Note: the PDK is modified. The flow below ran on ASAP7 with modified .lib files, in which the cells' delays, pin capacitances and power were randomly rescaled. The results are therefore not those of the original ASAP7. The other PDK files (.lef, .gds, wire RC) are unchanged.

==> config.mk <==
export PLATFORM = asap7
export DESIGN_NAME = seven_seg_scan_capture
export DESIGN_NICKNAME = d
export VERILOG_FILES = /design/src/rtl/seven_seg_pkg.sv /design/src/rtl/seg7_pattern_decode.sv /design/src/rtl/seven_seg_scan_capture.sv
export SDC_FILE = /design/constraint.sdc
export NUM_CORES = 1
export LEC_CHECK = 0
export ABC_AREA = 1
export BC_NLDM_LIB_FILES = /design/modified/asap7sc7p5t_AO_RVT_FF_nldm_211120.lib /design/modified/asap7sc7p5t_INVBUF_RVT_FF_nldm_220122.lib /design/modified/asap7sc7p5t_OA_RVT_FF_nldm_211120.lib /design/modified/asap7sc7p5t_SIMPLE_RVT_FF_nldm_211120.lib /design/modified/asap7sc7p5t_SEQ_RVT_FF_nldm_220123.lib
export BUFFER_PORTS_ARGS = -buffer_cell BUFx2_ASAP7_75t_R
export CAP_MARGIN = 5
export CELL_PAD_IN_SITES_DETAIL_PLACEMENT = 2
export CELL_PAD_IN_SITES_GLOBAL_PLACEMENT = 2
export CORE_MARGIN = 1
export CORE_UTILIZATION = 40
export CORNER = BC
export CTS_BUF_LIST = BUFx4_ASAP7_75t_R BUFx8_ASAP7_75t_R BUFx16f_ASAP7_75t_R
export DETAILED_ROUTE_END_ITERATION = 12
export PLACE_DENSITY_LB_ADDON = 0.1
export SLEW_MARGIN = 20
export SYNTH_ARGS = -nofsm -noshare
export SYNTH_HDL_FRONTEND = slang
export SYNTH_SLANG_ARGS = --single-unit
==> constraint.sdc <==
# times in ps, capacitances in fF
create_clock -name clk -period 326 [get_ports clk]
set_clock_uncertainty 5 [all_clocks]
set_input_delay 16.3 -clock clk [delete_from_list [all_inputs] [get_ports clk]]
set_output_delay 16.3 -clock clk [all_outputs]
set_load 0.5 [all_outputs]
==> src/rtl/seven_seg_pkg.sv <==
// Shared constants for the multiplexed 7-segment display bus.
// Segment patterns are active low in {g,f,e,d,c,b,a} order.
package seven_seg_pkg;

    localparam int NUM_DIGITS = 8;

    localparam logic [6:0] SEG_BLANK = 7'h7F;

    localparam logic [6:0] SEG_HEX [0:15] = '{
        7'h40, 7'h79, 7'h24, 7'h30, 7'h19, 7'h12, 7'h02, 7'h78,
        7'h00, 7'h10, 7'h08, 7'h03, 7'h46, 7'h21, 7'h06, 7'h0E
    };

endpackage

==> src/rtl/seg7_pattern_decode.sv <==
// Combinational reverse lookup from an active-low segment pattern to a hex nibble.
// Any pattern that is neither hex nor blank leaves both flags low.
module seg7_pattern_decode
    import seven_seg_pkg::*;
(
    input  logic [6:0] seg,
    output logic [3:0] nibble,
    output logic       is_hex,
    output logic       is_blank
);

    always_comb begin
        nibble   = '0;
        is_hex   = 1'b0;
        is_blank = (seg == SEG_BLANK);
        for (int i = 0; i < 16; i++) begin
            if (seg == SEG_HEX[i]) begin
                nibble = 4'(i);
                is_hex = 1'b1;
            end
        end
    end

endmodule

==> src/rtl/seven_seg_scan_capture.sv <==
// Receiver for the multiplexed an/seg display bus: qualifies each stable dwell,
// decodes it per digit position and rebuilds the 8-digit value.
module seven_seg_scan_capture
    import seven_seg_pkg::*;
#(
    parameter int STABLE_CYCLES = 4,
    parameter int CNT_W         = 3
) (
    input  logic                    clk,
    input  logic                    reset,
    input  logic [NUM_DIGITS-1:0]   an,
    input  logic [6:0]              seg,
    output logic [4*NUM_DIGITS-1:0] digits,
    output logic [NUM_DIGITS-1:0]   digit_valid,
    output logic                    commit_stb,
    output logic [2:0]              commit_idx,
    output logic                    frame_done,
    output logic                    anode_err,
    output logic                    seg_err
);

    localparam logic [CNT_W-1:0] CNT_MAX  = CNT_W'(STABLE_CYCLES - 1);
    localparam logic [CNT_W-1:0] CNT_LAST = CNT_W'(STABLE_CYCLES - 2);

    logic [NUM_DIGITS-1:0] an_q, an_p;
    logic [6:0]            seg_q, seg_p;
    logic [CNT_W-1:0]      cnt;
    logic [NUM_DIGITS-1:0] frame_mask;

    logic                  same;
    logic                  commit_now;
    logic                  an_idle;
    logic                  an_onehot;
    logic [NUM_DIGITS-1:0] an_low;
    logic [2:0]            an_idx;
    logic [NUM_DIGITS-1:0] mask_next;
    logic [3:0]            nibble;
    logic                  is_hex;
    logic                  is_blank;

    seg7_pattern_decode u_decode (
        .seg      (seg_q),
        .nibble   (nibble),
        .is_hex   (is_hex),
        .is_blank (is_blank)
    );

    // A dwell commits exactly once: on the cycle the counter steps onto its saturation value.
    always_comb begin
        same       = (an_q == an_p) && (seg_q == seg_p);
        commit_now = same && (cnt == CNT_LAST);
        an_idle    = (an_q == '1);
        an_low     = ~an_q;
        an_onehot  = (an_low != '0) && ((an_low & (an_low - 1'b1)) == '0);
        an_idx     = '0;
        for (int i = 0; i < NUM_DIGITS; i++) begin
            if (!an_q[i]) begin
                an_idx = 3'(i);
            end
        end
        mask_next  = frame_mask | (NUM_DIGITS'(1) << an_idx);
    end

    always_ff @(posedge clk or posedge reset) begin
        if (reset) begin
            an_q  <= '1;
            seg_q <= SEG_BLANK;
            an_p  <= '1;
            seg_p <= SEG_BLANK;
            cnt   <= '0;
        end else begin
            an_q  <= an;
            seg_q <= seg;
            an_p  <= an_q;
            seg_p <= seg_q;
            if (!same) begin
                cnt <= '0;
            end else if (cnt != CNT_MAX) begin
                cnt <= cnt + 1'b1;
            end
        end
    end

    // Blank anodes are a legal gap in the scan; several active anodes are a bus fault.
    always_ff @(posedge clk or posedge reset) begin
        if (reset) begin
            digits      <= '0;
            digit_valid <= '0;
            commit_stb  <= 1'b0;
            commit_idx  <= '0;
            frame_done  <= 1'b0;
            anode_err   <= 1'b0;
            seg_err     <= 1'b0;
            frame_mask  <= '0;
        end else begin
            commit_stb <= 1'b0;
            frame_done <= 1'b0;
            anode_err  <= 1'b0;
            seg_err    <= 1'b0;
            if (commit_now && !an_idle) begin
                if (!an_onehot) begin
                    anode_err <= 1'b1;
                end else begin
                    commit_stb <= 1'b1;
                    commit_idx <= an_idx;
                    if (is_hex) begin
                        digits[{an_idx, 2'b00} +: 4] <= nibble;
                        digit_valid[an_idx]          <= 1'b1;
                    end else if (is_blank) begin
                        digits[{an_idx, 2'b00} +: 4] <= 4'h0;
                        digit_valid[an_idx]          <= 1'b0;
                    end else begin
                        seg_err             <= 1'b1;
                        digit_valid[an_idx] <= 1'b0;
                    end
                    if (mask_next == '1) begin
                        frame_done <= 1'b1;
                        frame_mask <= '0;
                    end else begin
                        frame_mask <= mask_next;
                    end
                end
            end
        end
    end

endmodule

==> asap7_excerpts/config.mk <==
# Excerpt of asap7/config.mk
# The design's config.mk overrides what is set with ?=.
export DONT_USE_CELLS          = *x1p*_ASAP7* *xp*_ASAP7*
export DONT_USE_CELLS          += SDF* ICG*
export PLACE_DENSITY ?= 0.60
export MIN_ROUTING_LAYER       ?= M2
export MIN_CLK_ROUTING_LAYER   ?= M4
export MAX_ROUTING_LAYER       ?= M7
==> asap7_excerpts/tech.lef <==
# Excerpt of asap7/lef/asap7_tech_1x_201209.lef
LAYER M1
  TYPE ROUTING ;
  DIRECTION VERTICAL ;
  PITCH 0.036 ;
  WIDTH 0.018 ;
END M1
LAYER M2
  TYPE ROUTING ;
  DIRECTION HORIZONTAL ;
  WIDTH 0.018 ;
  PITCH 0.045 0.036 ;
END M2
LAYER M3
  TYPE ROUTING ;
  DIRECTION VERTICAL ;
  PITCH 0.036 ;
  WIDTH 0.018 ;
END M3
LAYER M4
  TYPE ROUTING ;
  DIRECTION HORIZONTAL ;
  PITCH 0.048 ;
  WIDTH 0.024 ;
END M4
LAYER M5
  TYPE ROUTING ;
  DIRECTION VERTICAL ;
  PITCH 0.048 ;
  WIDTH 0.024 ;
END M5
LAYER M6
  TYPE ROUTING ;
  DIRECTION HORIZONTAL ;
  PITCH 0.064 ;
  WIDTH 0.032 ;
END M6
LAYER M7
  TYPE ROUTING ;
  DIRECTION VERTICAL ;
  PITCH 0.064 ;
  WIDTH 0.032 ;
  TYPE ROUTING ;
  DIRECTION VERTICAL ;
END M7
# Excerpt of asap7/lef/asap7sc7p5t_28_R_1x_220121a.lef
SITE asap7sc7p5t
  CLASS CORE ;
  SIZE 0.054 BY 0.270 ;
END asap7sc7p5t
==> asap7_excerpts/setRC.tcl <==
# Excerpt of asap7/setRC.tcl
# Resistance in kohm and capacitance in fF, per um of wire. Final timing uses extracted values instead.
set_layer_rc -layer M2 -resistance 4.62311E-02 -capacitance 1.84542E-01
set_layer_rc -layer M3 -resistance 3.63251E-02 -capacitance 1.53955E-01
set_layer_rc -layer M4 -resistance 2.03083E-02 -capacitance 1.89434E-01
set_layer_rc -layer M5 -resistance 1.93005E-02 -capacitance 1.71593E-01
set_layer_rc -layer M6 -resistance 1.18619E-02 -capacitance 1.76146E-01
set_layer_rc -layer M7 -resistance 1.25311E-02 -capacitance 1.47030E-01
set_wire_rc -signal -resistance 3.23151E-02 -capacitance 1.73323E-01
set_wire_rc -clock -resistance 5.13971E-02 -capacitance 1.44549E-01
==> asap7_excerpts/modified/cells.lib <==
/* modified .lib: these are not the original PDK's values */
/* Excerpt of the modified library that the flow read. It holds, for a selection of cell families,
   the type with the most instances after synthesis of run 1. Some cells of the worst setup path
   after synthesis of run 1 are included. Some of that path's arcs have their delay table, with only
   the index points near the path's slews and loads. The other tables are samples, cut to their
   first index points. Units and nominal conditions, the same in each file, are given once.
   Everything else is left out. */
/* /design/modified/asap7sc7p5t_AO_RVT_FF_nldm_211120.lib (modified) */
library (asap7sc7p5t_AO_RVT_FF_nldm_211120) {
  delay_model : table_lookup;
  capacitive_load_unit (1,ff);
  leakage_power_unit : "1pW";
  time_unit : "1ps";
  voltage_unit : "1V";
  nom_voltage : 0.77;
  lu_table_template (delay_template_7x7_x1) {
    variable_1 : input_net_transition;
    variable_2 : total_output_net_capacitance;
  }
  cell (AO21x1_ASAP7_75t_R) {
    area : 0.08748;
    leakage_power () {
      value : 110.72;
    }
    pin (Y) {
      direction : output;
      function : "(A1 * A2) + (B)";
      max_capacitance : 46.08;
      timing () {
        related_pin : "A1";
        timing_sense : positive_unate;
        timing_type : combinational;
        cell_rise (delay_template_7x7_x1) {
          index_1 ("5, 10, 20");
          index_2 ("0.72, 1.44");
          values ( \
            "12.7977, 15.1586", \
            "13.709, 16.0737", \
            "15.2177, 17.6257" \
          );
        }
      }
    }
    pin (A1) {
      direction : input;
      capacitance : 0.688209;
    }
    pin (A2) {
      direction : input;
      capacitance : 0.703932;
    }
    pin (B) {
      direction : input;
      capacitance : 0.704254;
    }
  }
}
/* /design/modified/asap7sc7p5t_INVBUF_RVT_FF_nldm_220122.lib (modified) */
library (asap7sc7p5t_INVBUF_RVT_FF_nldm_211120) {
  lu_table_template (delay_template_7x7_x1) {
    variable_1 : input_net_transition;
    variable_2 : total_output_net_capacitance;
  }
  cell (BUFx3_ASAP7_75t_R) {
    area : 0.08748;
    pin (Y) {
      direction : output;
      function : "A";
      max_capacitance : 92.16;
      timing () {
        related_pin : "A";
        timing_sense : positive_unate;
        timing_type : combinational;
        cell_rise (delay_template_7x7_x1) {
          index_1 ("10, 20, 40");
          index_2 ("5.76, 11.52");
          values ( \
            "17.4878, 22.7418", \
            "20.1905, 25.4019", \
            "23.8199, 29.1227" \
          );
        }
      }
    }
    pin (A) {
      direction : input;
      capacitance : 0.568681;
    }
  }
  cell (BUFx6f_ASAP7_75t_R) {
    area : 0.1458;
    leakage_power () {
      value : 537.516;
    }
    pin (Y) {
      direction : output;
      function : "A";
      max_capacitance : 184.32;
    }
    pin (A) {
      direction : input;
      capacitance : 1.09319;
    }
  }
  cell (INVx1_ASAP7_75t_R) {
    area : 0.04374;
    leakage_power () {
      value : 53.8167;
    }
    pin (Y) {
      direction : output;
      function : "!A";
      max_capacitance : 46.08;
    }
    pin (A) {
      direction : input;
      capacitance : 0.683716;
    }
  }
  cell (INVx2_ASAP7_75t_R) {
    area : 0.05832;
    pin (Y) {
      direction : output;
      function : "!A";
      max_capacitance : 92.16;
      timing () {
        related_pin : "A";
        timing_sense : negative_unate;
        timing_type : combinational;
        cell_rise (delay_template_7x7_x1) {
          index_1 ("10, 20");
          index_2 ("1.44, 2.88");
          values ( \
            "6.59132, 8.95573", \
            "8.6719, 11.826" \
          );
        }
      }
    }
    pin (A) {
      direction : input;
      capacitance : 1.32045;
    }
  }
}
/* /design/modified/asap7sc7p5t_OA_RVT_FF_nldm_211120.lib (modified) */
library (asap7sc7p5t_OA_RVT_FF_nldm_211120) {
  lu_table_template (delay_template_7x7_x1) {
    variable_1 : input_net_transition;
    variable_2 : total_output_net_capacitance;
  }
  cell (OAI21x1_ASAP7_75t_R) {
    area : 0.11664;
    leakage_power () {
      value : 165.75;
    }
    pin (Y) {
      direction : output;
      function : "(!A1 * !A2) + (!B)";
      max_capacitance : 46.08;
      timing () {
        related_pin : "A1";
        timing_sense : negative_unate;
        timing_type : combinational;
        cell_rise (delay_template_7x7_x1) {
          index_1 ("5, 10");
          index_2 ("0.72, 1.44, 2.88");
          values ( \
            "6.40424, 8.01363, 11.1275", \
            "7.6688, 9.25294, 12.3763" \
          );
        }
      }
    }
    pin (A1) {
      direction : input;
      capacitance : 1.14007;
    }
    pin (A2) {
      direction : input;
      capacitance : 0.992606;
    }
    pin (B) {
      direction : input;
      capacitance : 1.26858;
    }
  }
}
/* /design/modified/asap7sc7p5t_SIMPLE_RVT_FF_nldm_211120.lib (modified) */
library (asap7sc7p5t_SIMPLE_RVT_FF_nldm_250407) {
  lu_table_template (delay_template_7x7) {
    variable_1 : input_net_transition;
    variable_2 : total_output_net_capacitance;
  }
  power_lut_template (power_template_7x7) {
    variable_1 : input_transition_time;
    variable_2 : total_output_net_capacitance;
  }
  cell (AND2x2_ASAP7_75t_R) {
    area : 0.08748;
    cell_leakage_power : 125.204;
    leakage_power () {
      value : 125.204;
    }
    pin (Y) {
      direction : output;
      function : "(A * B)";
      max_capacitance : 92.16;
      timing () {
        related_pin : "A";
        timing_sense : positive_unate;
        timing_type : combinational;
        cell_rise (delay_template_7x7) {
          index_1 ("5, 10, 20");
          index_2 ("1.44, 2.88");
          values ( \
            "14.5132, 16.9983", \
            "15.4819, 17.9646", \
            "17.2108, 19.7066" \
          );
        }
      }
    }
    pin (A) {
      direction : input;
      capacitance : 0.62208;
    }
    pin (B) {
      direction : input;
      capacitance : 0.634712;
    }
  }
  cell (NAND2x1_ASAP7_75t_R) {
    area : 0.08748;
    cell_leakage_power : 92.739;
    leakage_power () {
      value : 92.739;
    }
    pin (Y) {
      direction : output;
      function : "(!A) + (!B)";
      max_capacitance : 46.08;
      internal_power () {
        related_pin : "B";
        rise_power (power_template_7x7) {
          index_1 ("5, 10");
          index_2 ("0.72, 1.44, 2.88");
          values ( \
            "0.235683, 0.257677, 0.277802", \
            "0.214957, 0.234039, 0.256235" \
          );
        }
      }
    }
    pin (A) {
      direction : input;
      capacitance : 0.809235;
    }
    pin (B) {
      direction : input;
      capacitance : 0.810412;
    }
  }
  cell (NAND3x2_ASAP7_75t_R) {
    area : 0.2916;
    pin (Y) {
      direction : output;
      function : "(!A) + (!B) + (!C)";
      max_capacitance : 92.16;
      timing () {
        related_pin : "A";
        timing_sense : negative_unate;
        timing_type : combinational;
        cell_fall (delay_template_7x7) {
          index_1 ("10, 20, 40");
          index_2 ("1.44, 2.88, 5.76, 11.52");
          values ( \
            "7.36849, 9.29879, 12.5288, 18.8486", \
            "8.8257, 11.3215, 15.3811, 22.0241", \
            "10.3727, 13.6954, 19.0531, 27.5135" \
          );
        }
      }
    }
    pin (A) {
      direction : input;
      capacitance : 2.16832;
    }
    pin (B) {
      direction : input;
      capacitance : 2.1157;
    }
    pin (C) {
      direction : input;
      capacitance : 1.96298;
    }
  }
  cell (NOR2x1_ASAP7_75t_R) {
    area : 0.08748;
    cell_leakage_power : 81.195;
    leakage_power () {
      value : 81.195;
    }
    pin (Y) {
      direction : output;
      function : "(!A * !B)";
      max_capacitance : 46.08;
      internal_power () {
        related_pin : "B";
        rise_power (power_template_7x7) {
          index_1 ("5, 10, 20");
          index_2 ("0.72, 1.44, 2.88");
          values ( \
            "0.460394, 0.471034, 0.479591", \
            "0.448564, 0.457388, 0.469016", \
            "0.446474, 0.450951, 0.458367" \
          );
        }
      }
    }
    pin (A) {
      direction : input;
      capacitance : 0.849763;
    }
    pin (B) {
      direction : input;
      capacitance : 0.861268;
    }
  }
  cell (NOR3x1_ASAP7_75t_R) {
    area : 0.16038;
    pin (Y) {
      direction : output;
      function : "(!A * !B * !C)";
      max_capacitance : 46.08;
      timing () {
        related_pin : "B";
        timing_sense : negative_unate;
        timing_type : combinational;
        cell_rise (delay_template_7x7) {
          index_1 ("10, 20, 40");
          index_2 ("2.88, 5.76");
          values ( \
            "12.3272, 18.4174", \
            "14.2446, 20.3743", \
            "17.0324, 24.0121" \
          );
        }
      }
    }
    pin (A) {
      direction : input;
      capacitance : 1.11948;
    }
    pin (B) {
      direction : input;
      capacitance : 1.08926;
    }
    pin (C) {
      direction : input;
      capacitance : 1.05862;
    }
  }
  cell (TIEHIx1_ASAP7_75t_R) {
    area : 0.04374;
    cell_leakage_power : 1.19349;
    leakage_power () {
      value : 1.19349;
    }
    pin (H) {
      direction : output;
      function : "1";
    }
  }
  cell (XOR2x2_ASAP7_75t_R) {
    area : 0.16038;
    cell_leakage_power : 405.34;
    leakage_power () {
      value : 405.34;
    }
    pin (Y) {
      direction : output;
      function : "(A * !B) + (!A * B)";
      max_capacitance : 92.16;
      timing () {
        related_pin : "A";
        timing_sense : non_unate;
        timing_type : combinational;
        cell_rise (delay_template_7x7) {
          index_1 ("5, 10");
          index_2 ("1.44, 2.88");
          values ( \
            "30.0428, 33.4051", \
            "31.9511, 35.3188" \
          );
        }
      }
    }
    pin (A) {
      direction : input;
      capacitance : 0.846452;
    }
    pin (B) {
      direction : input;
      capacitance : 0.919479;
    }
  }
}
/* /design/modified/asap7sc7p5t_SEQ_RVT_FF_nldm_220123.lib (modified) */
library (asap7sc7p5t_SEQ_RVT_FF_nldm_220123) {
  lu_table_template (delay_template_7x7) {
    variable_1 : input_net_transition;
    variable_2 : total_output_net_capacitance;
  }
  power_lut_template (passive_power_template_7x1) {
    variable_1 : input_transition_time;
  }
  cell (DFFASRHQNx1_ASAP7_75t_R) {
    area : 0.37908;
    leakage_power () {
      value : 251.686;
    }
    pin (QN) {
      direction : output;
      function : "IQN";
      max_capacitance : 46.08;
      timing () {
        related_pin : "CLK";
        timing_sense : non_unate;
        timing_type : rising_edge;
        cell_fall (delay_template_7x7) {
          index_1 ("5, 10");
          index_2 ("5.76, 11.52");
          values ( \
            "61.465, 78.399", \
            "63.1381, 80.0715" \
          );
        }
      }
    }
    pin (CLK) {
      direction : input;
      capacitance : 0.417616;
      internal_power () {
        when : "(!D * !RESETN * !SETN * !QN)";
        rise_power (passive_power_template_7x1) {
          index_1 ("5, 10, 20");
          values ( \
            "0.237495, 0.234059, 0.23073" \
          );
        }
      }
    }
    pin (D) {
      direction : input;
      capacitance : 0.517446;
    }
    pin (RESETN) {
      direction : input;
      capacitance : 0.666414;
    }
    pin (SETN) {
      direction : input;
      capacitance : 0.966502;
    }
    ff (IQN,IQNN) {
      clear : "!SETN";
      clocked_on : "CLK";
      next_state : "!D";
      preset : "!RESETN";
    }
  }
}
Results with the modified .lib:
# The excerpt's cells in the synthesized netlist of run 1

Cells by type:

| library cell     | count | total area (µm²) |
|---|---|---|
| NOR2x1           | 135   | 11.810 |
| INVx1            | 93    | 4.068 |
| DFFASRHQNx1      | 88    | 33.359 |
| NAND2x1          | 51    | 4.461 |
| NOR3x1           | 42    | 6.736 |
| OAI21x1          | 25    | 2.916 |
| AND2x2           | 17    | 1.487 |
| INVx2            | 7     | 0.408 |
| AO21x1           | 5     | 0.437 |
| BUFx6f           | 4     | 0.583 |
| NAND3x2          | 3     | 0.875 |
| XOR2x2           | 2     | 0.321 |
| BUFx3            | 2     | 0.175 |
| TIEHIx1          | 1     | 0.044 |
| other types (16) | 102   | 14.930 |
| all cells        | 577   | 82.610 |

# Slew, load and delay along the worst setup path after synthesis of run 1

OpenSTA, ideal clock, no wires.

Kind: register to register
Launch clock arrival: 0.0 ps

Arc by arc:

| library cell | timing arc | edges        | input slew (ps) | fanout | load (fF) | cell delay (ps) | output arrival (ps) |
|---|---|---|---|---|---|---|---|
| DFFASRHQNx1  | CLK -> QN  | rise -> fall | 0.0             | 5      | 6.79      | 62.8            | 62.8 |
| NAND2x2      | A -> Y     | fall -> rise | 49.2            | 4      | 4.41      | 26.4            | 89.2 |
| NOR2x1       | B -> Y     | rise -> fall | 29.9            | 4      | 3.70      | 16.2            | 105.4 |
| NAND3x1      | A -> Y     | fall -> rise | 20.0            | 1      | 0.81      | 12.6            | 117.9 |
| NAND2x1      | B -> Y     | rise -> fall | 19.8            | 3      | 2.62      | 14.3            | 132.2 |
| NOR3x1       | B -> Y     | fall -> rise | 18.8            | 2      | 2.97      | 14.2            | 146.4 |
| NAND3x2      | A -> Y     | rise -> fall | 19.7            | 3      | 3.70      | 12.4            | 158.8 |
| INVx2        | A -> Y     | fall -> rise | 17.7            | 3      | 2.23      | 9.8             | 168.6 |
| BUFx3        | A -> Y     | rise -> rise | 11.8            | 10     | 10.40     | 22.2            | 190.8 |
| NOR3x1       | C -> Y     | rise -> fall | 23.5            | 1      | 1.64      | 14.0            | 204.9 |
| NOR2x2       | A -> Y     | fall -> rise | 15.9            | 1      | 0.52      | 6.1             | 211.0 |

Data arrival time: 211.0 ps
Required time: 305.1 ps
Path slack: 94.1 ps

Results with the modified .lib:
==> flow_summary.toml, run 1 <==
[power_and_ir_drop]
vdd_ir_drop_max_mv = 1.92
power.total_mw = 0.574
power_leakage_nw = 76.1
power_density_mw_per_mm2 = 5760

[sta]
drv_slew = 0
hold_viol = 0
hold-worst-slack_ps = 6.67
min_period_ps = 289
rsz0062_at_grt = "false"
slew_headroom_pct = 70.5
setup_viol = 0
tightestPinTransition_ps = 94.4
fin_crit_sh_pct = 88.7
setup_tns_ps = 0
max_freq_mhz = 3460

[layout]
multi_input_area_um2 = 42.2
antenna_cells = 0
final_common_cell = "NOR2x1"
final_cell_mix = "NOR2x1, BUFx2, INVx1, DFFASRHQNx1, TIEHIx1"
n_fill_cell = 1354
drive_above_1_share_pct = 33.1
syn_to_final_growth_pct = 20.6
regArea_um2 = 33.4
layout.nets = 812

[logic_synthesis]
ys_seq_area_share_pct = 40.4
synth_cell_types = 30
synth_top_area_cell = "DFFASRHQNx1"
synth_area_leaders = "DFFASRHQNx1, NOR2x1, NOR3x1"
ys_ff_latch = 88
synthCells = 577
syn_area_per_cell_um2 = 0.143
synthesis.area_um2 = 82.6
synth_top_area_share_pct = 40.4
yosys_warnings = 1

[drt]
dr.pass1.iters = 2
num_vias = 5167
drtIter0Drc = 61
drc = 0
via_per_inst = 5.72
wirelength_mm = 1.68
wl_per_cell_um = 1.85
ant_nets = 0

[worst_setup_path]
setup.worst_path.class = "reg -> reg"
cp_top_family = "simple AND/OR/NAND/NOR gates"
cp.required_ps = 353
cp_max_fo = 20
worstSetupStartpointType = "register"
slowest_stage = "DFFASRHQNx1"
end_kind = "register"
path_buf_inv = 2
worstPathCellList = "NAND2x2 > NOR2x1 > NAND3x1 > NAND2x1 > NOR3x1 > NAND3x2 > INVx2 > BUFx6f > NOR2x2 > NOR2x1 > NOR2x2"
crit_arrival_ps = 316
max_stage_delay_ps = 73

[clocking]
clkSinkCount = 88
cts-root-buf = "BUFx4"
cts.reportedPaths.clkPinSlew_ps = 19
clkLatencyLatePin_ps = 46
cts-buffers-inserted = 9
ctsHtreeMaxLevel = 3
cts_tree = "built"
clockBufferDepth = 2

[floorplan]
die_area_um2 = 268
start_util_pct = 41.1
die_w_um = 16.4
io_pins = 64
die_y_um = 16.4
core_um2 = 201
row_count = 52

[global_routing]
grt_pass1_wl_mm = 2.76
grt_max_degree = 71
overflow = 0
grt_pass1_vias = 5441
grt_use_total_pct = 8.15

[min_path]
hold_path.class = "in -> reg"

[placed_design]
hpwl_mm = 1.23
routabilityCongestion = 0.539
port_buffers = 63

[job]
cap_violations = 0

[outcome]
status = "finished clean"
[worst paths after layout]
check	startpoint	end	slack, ps	depth (start not counted)
max in group asynchronous	reset	seg_p[6]$_DFF_PP1_	216	6
worst min register to register	digit_valid[1]$_DFFE_PP0P_	digit_valid[1]$_DFFE_PP0P_	35	1
worst max register to register	seg_q[6]$_DFF_PP1_	digits[12]$_DFFE_PP0P_	37	11
worst min-delay path	an[1]	an_q[1]$_DFF_PP1_	7	5
min in group asynchronous	reset	an_q[6]$_DFF_PP1_	12	5
worst max-delay path	seg_q[6]$_DFF_PP1_	digits[12]$_DFFE_PP0P_	37	11
[logic make-up after synthesis]
family,share of synthesized area (%)
and+or+nand+nor,45.2
xor gates and xnor gates,0.582
DFF,40.4
AOI/OAI and AO/OA,5.29
other,0.0529
buffers and inverters,8.49
[cells in the mapped netlist, drive strengths merged]
library cell / n
AND2: 17
AND3: 1
AO21: 7
AO32: 1
AOI22: 2
BUF: 9
DFFASRHQN: 88
INV: 111
NAND2: 76
NAND3: 8
NOR2: 178
NOR3: 46
OA21: 4
OAI21: 25
TIEHI: 1
XNOR2: 1
XOR2: 2
[power by group]
group,switching (mW),internal (mW)
clock network,0.130,0.147
registers,0.0110,0.184
logic,0.0677,0.0347
[state kept, by name (all words and copies together) (netlist names)]
register / flops
seg_err: 1
digits: 32
commit_idx: 3
frame_mask: 8
frame_done: 1
digit_valid: 8
an_p: 8
commit_stb: 1
anode_err: 1
seg_q: 7
cnt: 3
seg_p: 7
an_q: 8
[final cells by class]
| cell class | instances | share of cell area [%] |
|---|---|---|
| multi-input combinational | 368 | 42.4 |
| timing repair buffer | 129 | 9.59 |
| tap | 104 | 3.04 |
| clock buffer | 14 | 2.02 |
| sequential | 88 | 33.5 |
| tie | 88 | 3.86 |
| inverter | 111 | 5.50 |
| clock inverter | 2 | 0.146 |
[per-stage QoR]
stage	area [um^2]	utilization, %	setup WS, ps	std cells
finish	99.6	49.6	36.7	904
detailed placement	92.8	46.2	43.1	824
CTS	99.6	49.6	38.5	904
floorplan	86.4	-	70.2	664
global route	99.6	49.6	25.3	904
global placement	92.8	46.2	48.4	824
[worst register-to-register path, stage by stage, from the launching register on]
cell,delay [ps]
DFFASRHQNx1,73
NAND2x2,22
NOR2x1,20
NAND3x1,11
NAND2x1,16
NOR3x1,17
NAND3x2,18
INVx2,27
BUFx6f,32
NOR2x2,18
NOR2x1,10
NOR2x2,6
[per-layer routing]
| metal | up-vias | share of wire [%] | global-route usage, % | routed length [um] |
|---|---|---|---|---|
| M1 | 2053 | - | - | - |
| M2 | 2941 | 38 | 17.2 | 630 |
| M3 | 135 | 56 | 18.4 | 933 |
| M4 | 38 | 4.2 | 2.07 | 71 |
| M5 | 0 | 2.3 | 1.73 | 39 |
| M6 | 0 | 0 | 0 | 0 |
| M7 | - | 0 | 0 | 0 |
[what timing repair did]
action / 4_1_cts / 5_1_grt
gates resized for setup: 0 / 0
setup buffers: 0 / 0
hold buffers: 64 / 0
hold endpoints to repair: 33 / 0
Power figures use the tool's default switching activity.
==> run 2: changes to the inputs <==
Settings changed: ABC_AREA 1 to default.
Results with the modified .lib:
==> run 2 against run 1 <==
- total power fell by 16%
- register-to-register slack lost 28 ps
- die area shrank 20%
- count of clock-buffer cells in the layout shrank 3
- cell count down 17%
- hold slack better by 0.69 ps
- combinational power fell by 9.6%
- first-iteration DRC count is 130% higher
- global-route usage is 1.4 points higher
- clock power shrank 27%
==> flow_summary.toml, run 2 <==
[global_routing]
grt_pass1_wl_mm = 2.55
gr-max-usage-layer = "M3"
grt_pass1_vias = 4754
grt_use_m3_pct = 21.0
m4_usage_pct = 2.27
grt_max_degree = 68
gr-usage-m2_pct = 20.6
grt_use_total_pct = 9.59
overflow = 0

[sta]
hold-worst-slack_ps = 7.36
rsz0062_at_grt = "false"
fin_crit_sh_pct = 97.3
hold_viol = 0
slew_headroom_pct = 44.8
min_period_ps = 317
setup_tns_ps = 0
max_freq_mhz = 3150
setup_viol = 0
drv_slew = 0
tightestPinTransition_ps = 177

[clocking]
cts_tree = "built"
cts-root-buf = "BUFx4"
clkSinkCount = 88
cts_resized = 0
clockBufferDepth = 2
clkLatencyLatePin_ps = 46
cts-buffers-inserted = 9
ctsHtreeMaxLevel = 3
cts.reportedPaths.clkPinSlew_ps = 18

[logic_synthesis]
synth_top_area_share_pct = 52.0
synthesis.area_um2 = 64.1
ys_async_sr_fraction_pct = 100
synthCells = 432
yosys_warnings = 1
ys_ff_latch = 88
synth.most_common_cell = "DFFASRHQNx1"
synth_top_area_cell = "DFFASRHQNx1"
synth_area_leaders = "DFFASRHQNx1, OA21x2, INVx1"
syn_area_per_cell_um2 = 0.148
synth_cell_types = 32
synth_ff_type = "DFFASRHQNx1"
synth_common_cells = "DFFASRHQNx1, INVx1, AO21x1, OA21x2, OR3x1"
ys_seq_area_share_pct = 52.0

[layout]
syn_to_final_growth_pct = 26.7
n_fill_cell = 1110
layout.nets = 672
drive_above_1_share_pct = 37.2
top_register = "digits"
largest_reg_flops = 32
antenna_cells = 0
final_common_cell = "BUFx2"
final_cell_mix = "BUFx2, DFFASRHQNx1, TIEHIx1, INVx1"

[drt]
wirelength_mm = 1.64
ant_nets = 0
num_vias = 4868
via_per_inst = 6.48
wl_per_cell_um = 2.18
drtIter0Drc = 139
drc = 0
dr.pass1.iters = 2

[job]
cap_violations = 0

[worst_setup_path]
cp.required_ps = 364
worstPathCellList = "OR4x2 > OR3x1 > AO31x2 > OR4x2 > BUFx3 > OR2x2 > OR3x1 > OA21x2"
setup.worst_path.class = "reg -> reg"
crit_arrival_ps = 355
slowest_stage = "DFFASRHQNx1"
max_stage_delay_ps = 59
cp_max_fo = 15
end_kind = "register"
worstSetupStartpointType = "register"

[floorplan]
core_um2 = 156
die_area_um2 = 215
io_pins = 64
row_count = 46
die_y_um = 14.7
die_w_um = 14.7
start_util_pct = 41.0

[min_path]
hold_path.class = "in -> async"

[power_and_ir_drop]
power_density_mw_per_mm2 = 5970
power_leakage_nw = 69.4
vdd_ir_drop_max_mv = 1.73

[placed_design]
hpwl_mm = 1.11
port_buffers = 63
routabilityCongestion = 0.570

[outcome]
status = "finished clean"
## run 2: cell types whose count changed in the layout (fill, tap and decap cells not counted), moves of 25 or more
cell     delta
OA21x2     +31
NAND2x2    -25
NAND2x1    -29
NOR2x1    -123
NOR3x1     -40
NOR2x2     -43
AO21x1     +30
## run 2: stage by stage
step           std cells  cell area [um^2]  setup slack (ps)  util, %  total power, mW
6_report             751              81.2              8.66     52.0            0.485
5_1_grt              751              81.2            0.0624     52.0            0.504
4_1_cts              749              81.1              8.90     51.9            0.482
3_5_place_dp         671              75.1              13.8     48.1            0.270
3_3_place_gp         671              75.1              20.9     48.1            0.269
2_1_floorplan        519              67.9              29.7        -            0.255
## run 2: kinds of logic (layout without fill, tap and decap cells)
kind of cell,Yosys count,count (layout),synth area share (%)
xor gates and xnor gates,18,18,4.50
adders and majority gates,1,1,0.205
DFF,88,88,52.0
other,1,88,0.0682
AOI/OAI and AO/OA,94,94,15.0
buffers and inverters,92,232,7.57
and+or+nand+nor,138,138,20.6
## run 2: final timing paths
check,from,to,slack [ps],cells past startpoint
hold reg to reg,digit_valid[4]$_DFFE_PP0P_,digit_valid[4]$_DFFE_PP0P_,39,1
setup / recovery,an_q[0]$_DFF_PP1_,digits[9]$_DFFE_PP0P_,9,8
max in group asynchronous,reset,seg_p[3]$_DFF_PP1_,206,6
hold / removal,reset,digits[15]$_DFFE_PP0P_,7,6
min in group clk,an[3],an_q[3]$_DFF_PP1_,8,5
setup reg to reg,an_q[0]$_DFF_PP1_,digits[9]$_DFFE_PP0P_,9,8
## run 2: where the power goes
group          total, mW  leakage, nW  internal (mW)  switching [mW]
clock network      0.202         1.99         0.0792           0.123
registers          0.190         12.3          0.184         0.00580
logic             0.0931         55.1         0.0373          0.0557
total              0.485         69.4          0.300           0.185
## run 2: per-layer routing
metal | part of all wire, % | wire (um)
M7 | 0 | 0
M2 | 37 | 614
M4 | 7.3 | 119
M3 | 53 | 864
M6 | 0 | 0
M5 | 2.4 | 39
## run 2: repair_timing
action / CTS / global route
endpoints found under the hold margin: 36 / 1
setup endpoints to repair: 0 / 3
setup buffers: 0 / 1
hold buffers: 63 / 1
## run 2: area by class of cell
| cell class | instances | area, um^2 | share of cell area [%] |
|---|---|---|---|
| repair buffers | 146 | 11.0 | 13.5 |
| tie cells | 88 | 3.85 | 4.74 |
| clock inverters | 4 | 0.262 | 0.323 |
| flip-flops and latches | 88 | 33.4 | 41.1 |
| inverters | 71 | 3.12 | 3.84 |
| well taps | 92 | 2.68 | 3.30 |
| multi-input cells | 251 | 25.9 | 31.8 |
| clock buffers | 11 | 1.12 | 1.38 |
## run 2: critical path: cells and delay by family, from the launching register on
family / cells / cell delay [ps]
AND/OR/NAND/NOR: 5 / 191
AO/OA/AOI/OAI: 2 / 32
flip-flops: 1 / 59
buffers and inverters: 1 / 23
==> run 3: changes to the inputs <==
Clock period 326 ps to 330 ps, I/O delays scaled along.
Results with the modified .lib:
==> run 3 against run 2 <==
- via count shrank 0.84%
- non-clock buffer count fell by 4
- hold slack worse by 0.98 ps
- combinational power is 2% lower
- critical path depth stayed put
- flip-flop and latch count unchanged
- setup slack lost 1.4 ps
- count of clock-buffer cells in the layout rose by 1
- largest cell class unchanged
==> flow_summary.toml, run 3 (synthesis gave the netlist of run 2 again) <==
[clocking]
cts_setup_buffers = 0
ctsHtreeMaxLevel = 3
clockBufferDepth = 2
cts-root-buf = "BUFx4"
clkSinkCount = 88
cts_resized = 0
cts-buffers-inserted = 9
cts_tree = "built"
cts.reportedPaths.clkPinSlew_ps = 18
clkLatencyLatePin_ps = 46

[outcome]
status = "finished clean"

[worst_setup_path]
cp.required_ps = 358
cp_max_fo = 15
cp_common_cell = "OR4x2"
path_buf_inv = 1
worstPathCellList = "OR4x2 > OR3x1 > AO31x2 > OR4x2 > BUFx3 > OR2x2 > NOR2x1 > OA21x2"
worstSetupStartpointType = "register"
setup.worst_path.class = "reg -> reg"
cp_top_family = "simple AND/OR/NAND/NOR gates"
slowest_stage = "DFFASRHQNx1"
end_kind = "register"
max_stage_delay_ps = 58
crit_arrival_ps = 350

[sta]
min_period_ps = 323
setup_tns_ps = 0
slew_headroom_pct = 40.6
hold_viol = 0
max_freq_mhz = 3100
fin_crit_sh_pct = 97.8
setup_viol = 0
rsz0062_at_grt = "false"
drv_slew = 0
tightestPinTransition_ps = 190

[drt]
dr.pass1.iters = 3
num_vias = 4827
ant_nets = 0
wirelength_mm = 1.65
drtIter0Drc = 92
via_per_inst = 6.45
wl_per_cell_um = 2.21
drc = 0

[layout]
top_register = "digits"
n_fill_cell = 1090
syn_to_final_growth_pct = 26.4
largest_reg_flops = 32
final_cell_mix = "BUFx2, DFFASRHQNx1, TIEHIx1, INVx1"
layout.nets = 668
antenna_cells = 0
final_common_cell = "BUFx2"
drive_above_1_share_pct = 36.9

[floorplan]
io_pins = 64
row_count = 46
die_area_um2 = 215
start_util_pct = 41.0
die_y_um = 14.7
core_um2 = 156
die_w_um = 14.7

[placed_design]
port_buffers = 63
routabilityCongestion = 0.555
hpwl_mm = 1.11

[power_and_ir_drop]
vdd_ir_drop_max_mv = 1.71
power_density_mw_per_mm2 = 6020
power_leakage_nw = 69.1
power.total_mw = 0.488

[job]
cap_violations = 0

[min_path]
hold_path.class = "in -> async"

[global_routing]
grt_use_total_pct = 9.72
grt_pass1_wl_mm = 2.57
grt_pass1_vias = 4652
overflow = 0
grt_max_degree = 47
## run 3: changes by cell type in the layout (fill, tap and decap cells not counted), sizes merged
cell | before | now
BUF | 157 | 154
## run 3: layer usage
metal	vias to the layer above	wire (um)	global-route usage, %
M7	-	0	0
M6	0	0	0
M5	0	34	2.44
M1	1789	-	-
M2	2762	605	20.9
M3	236	883	21.3
M4	40	126	2.48
## run 3: worst paths after layout
path	cells past startpoint	from	endpoint	slack, ps
hold / removal	2	reset	frame_mask[5]$_DFFE_PP0P_	6
setup reg to reg	8	an_q[0]$_DFF_PP1_	digits[11]$_DFFE_PP0P_	7
max in group asynchronous	2	reset	seg_p[3]$_DFF_PP1_	243
setup / recovery	8	an_q[0]$_DFF_PP1_	digits[11]$_DFFE_PP0P_	7
hold reg to reg	1	digit_valid[4]$_DFFE_PP0P_	digit_valid[4]$_DFFE_PP0P_	38
min in group clk	5	an[4]	an_q[4]$_DFF_PP1_	7
## run 3: where the power goes
| part | switching [mW] | internal [mW] | total [mW] |
|---|---|---|---|
| clock network | 0.119 | 0.0896 | 0.209 |
| logic | 0.0551 | 0.0359 | 0.0911 |
| registers | 0.00616 | 0.182 | 0.188 |
## run 3: layout make-up
cell class | instances | area, um^2 | share of cell area [%]
clock buffers | 12 | 1.30 | 1.60
clock inverters | 4 | 0.233 | 0.288
inverters | 71 | 3.12 | 3.85
multi-input cells | 251 | 25.9 | 31.9
flip-flops and latches | 88 | 33.4 | 41.2
well taps | 92 | 2.68 | 3.31
tie cells | 88 | 3.85 | 4.75
repair buffers | 142 | 10.6 | 13.1
## run 3: per-stage QoR
step	area (um^2)	hold WS (ps)	setup WS, ps	util, %	cells
after floorplan	67.9	0.631	33.7	-	519
after global placement	75.1	11.4	24.1	48.1	672
after global routing	81.0	5.04	3.95	51.9	748
after CTS	81.0	0.556	15.7	51.9	748
after detailed placement	75.1	11.5	18.2	48.1	672
final	81.0	6.38	7.31	51.9	748
## run 3: what timing repair did
item	in CTS	in global routing
endpoints found under the setup margin	0	0
hold buffers	60	0
endpoints found under the hold margin	15	0
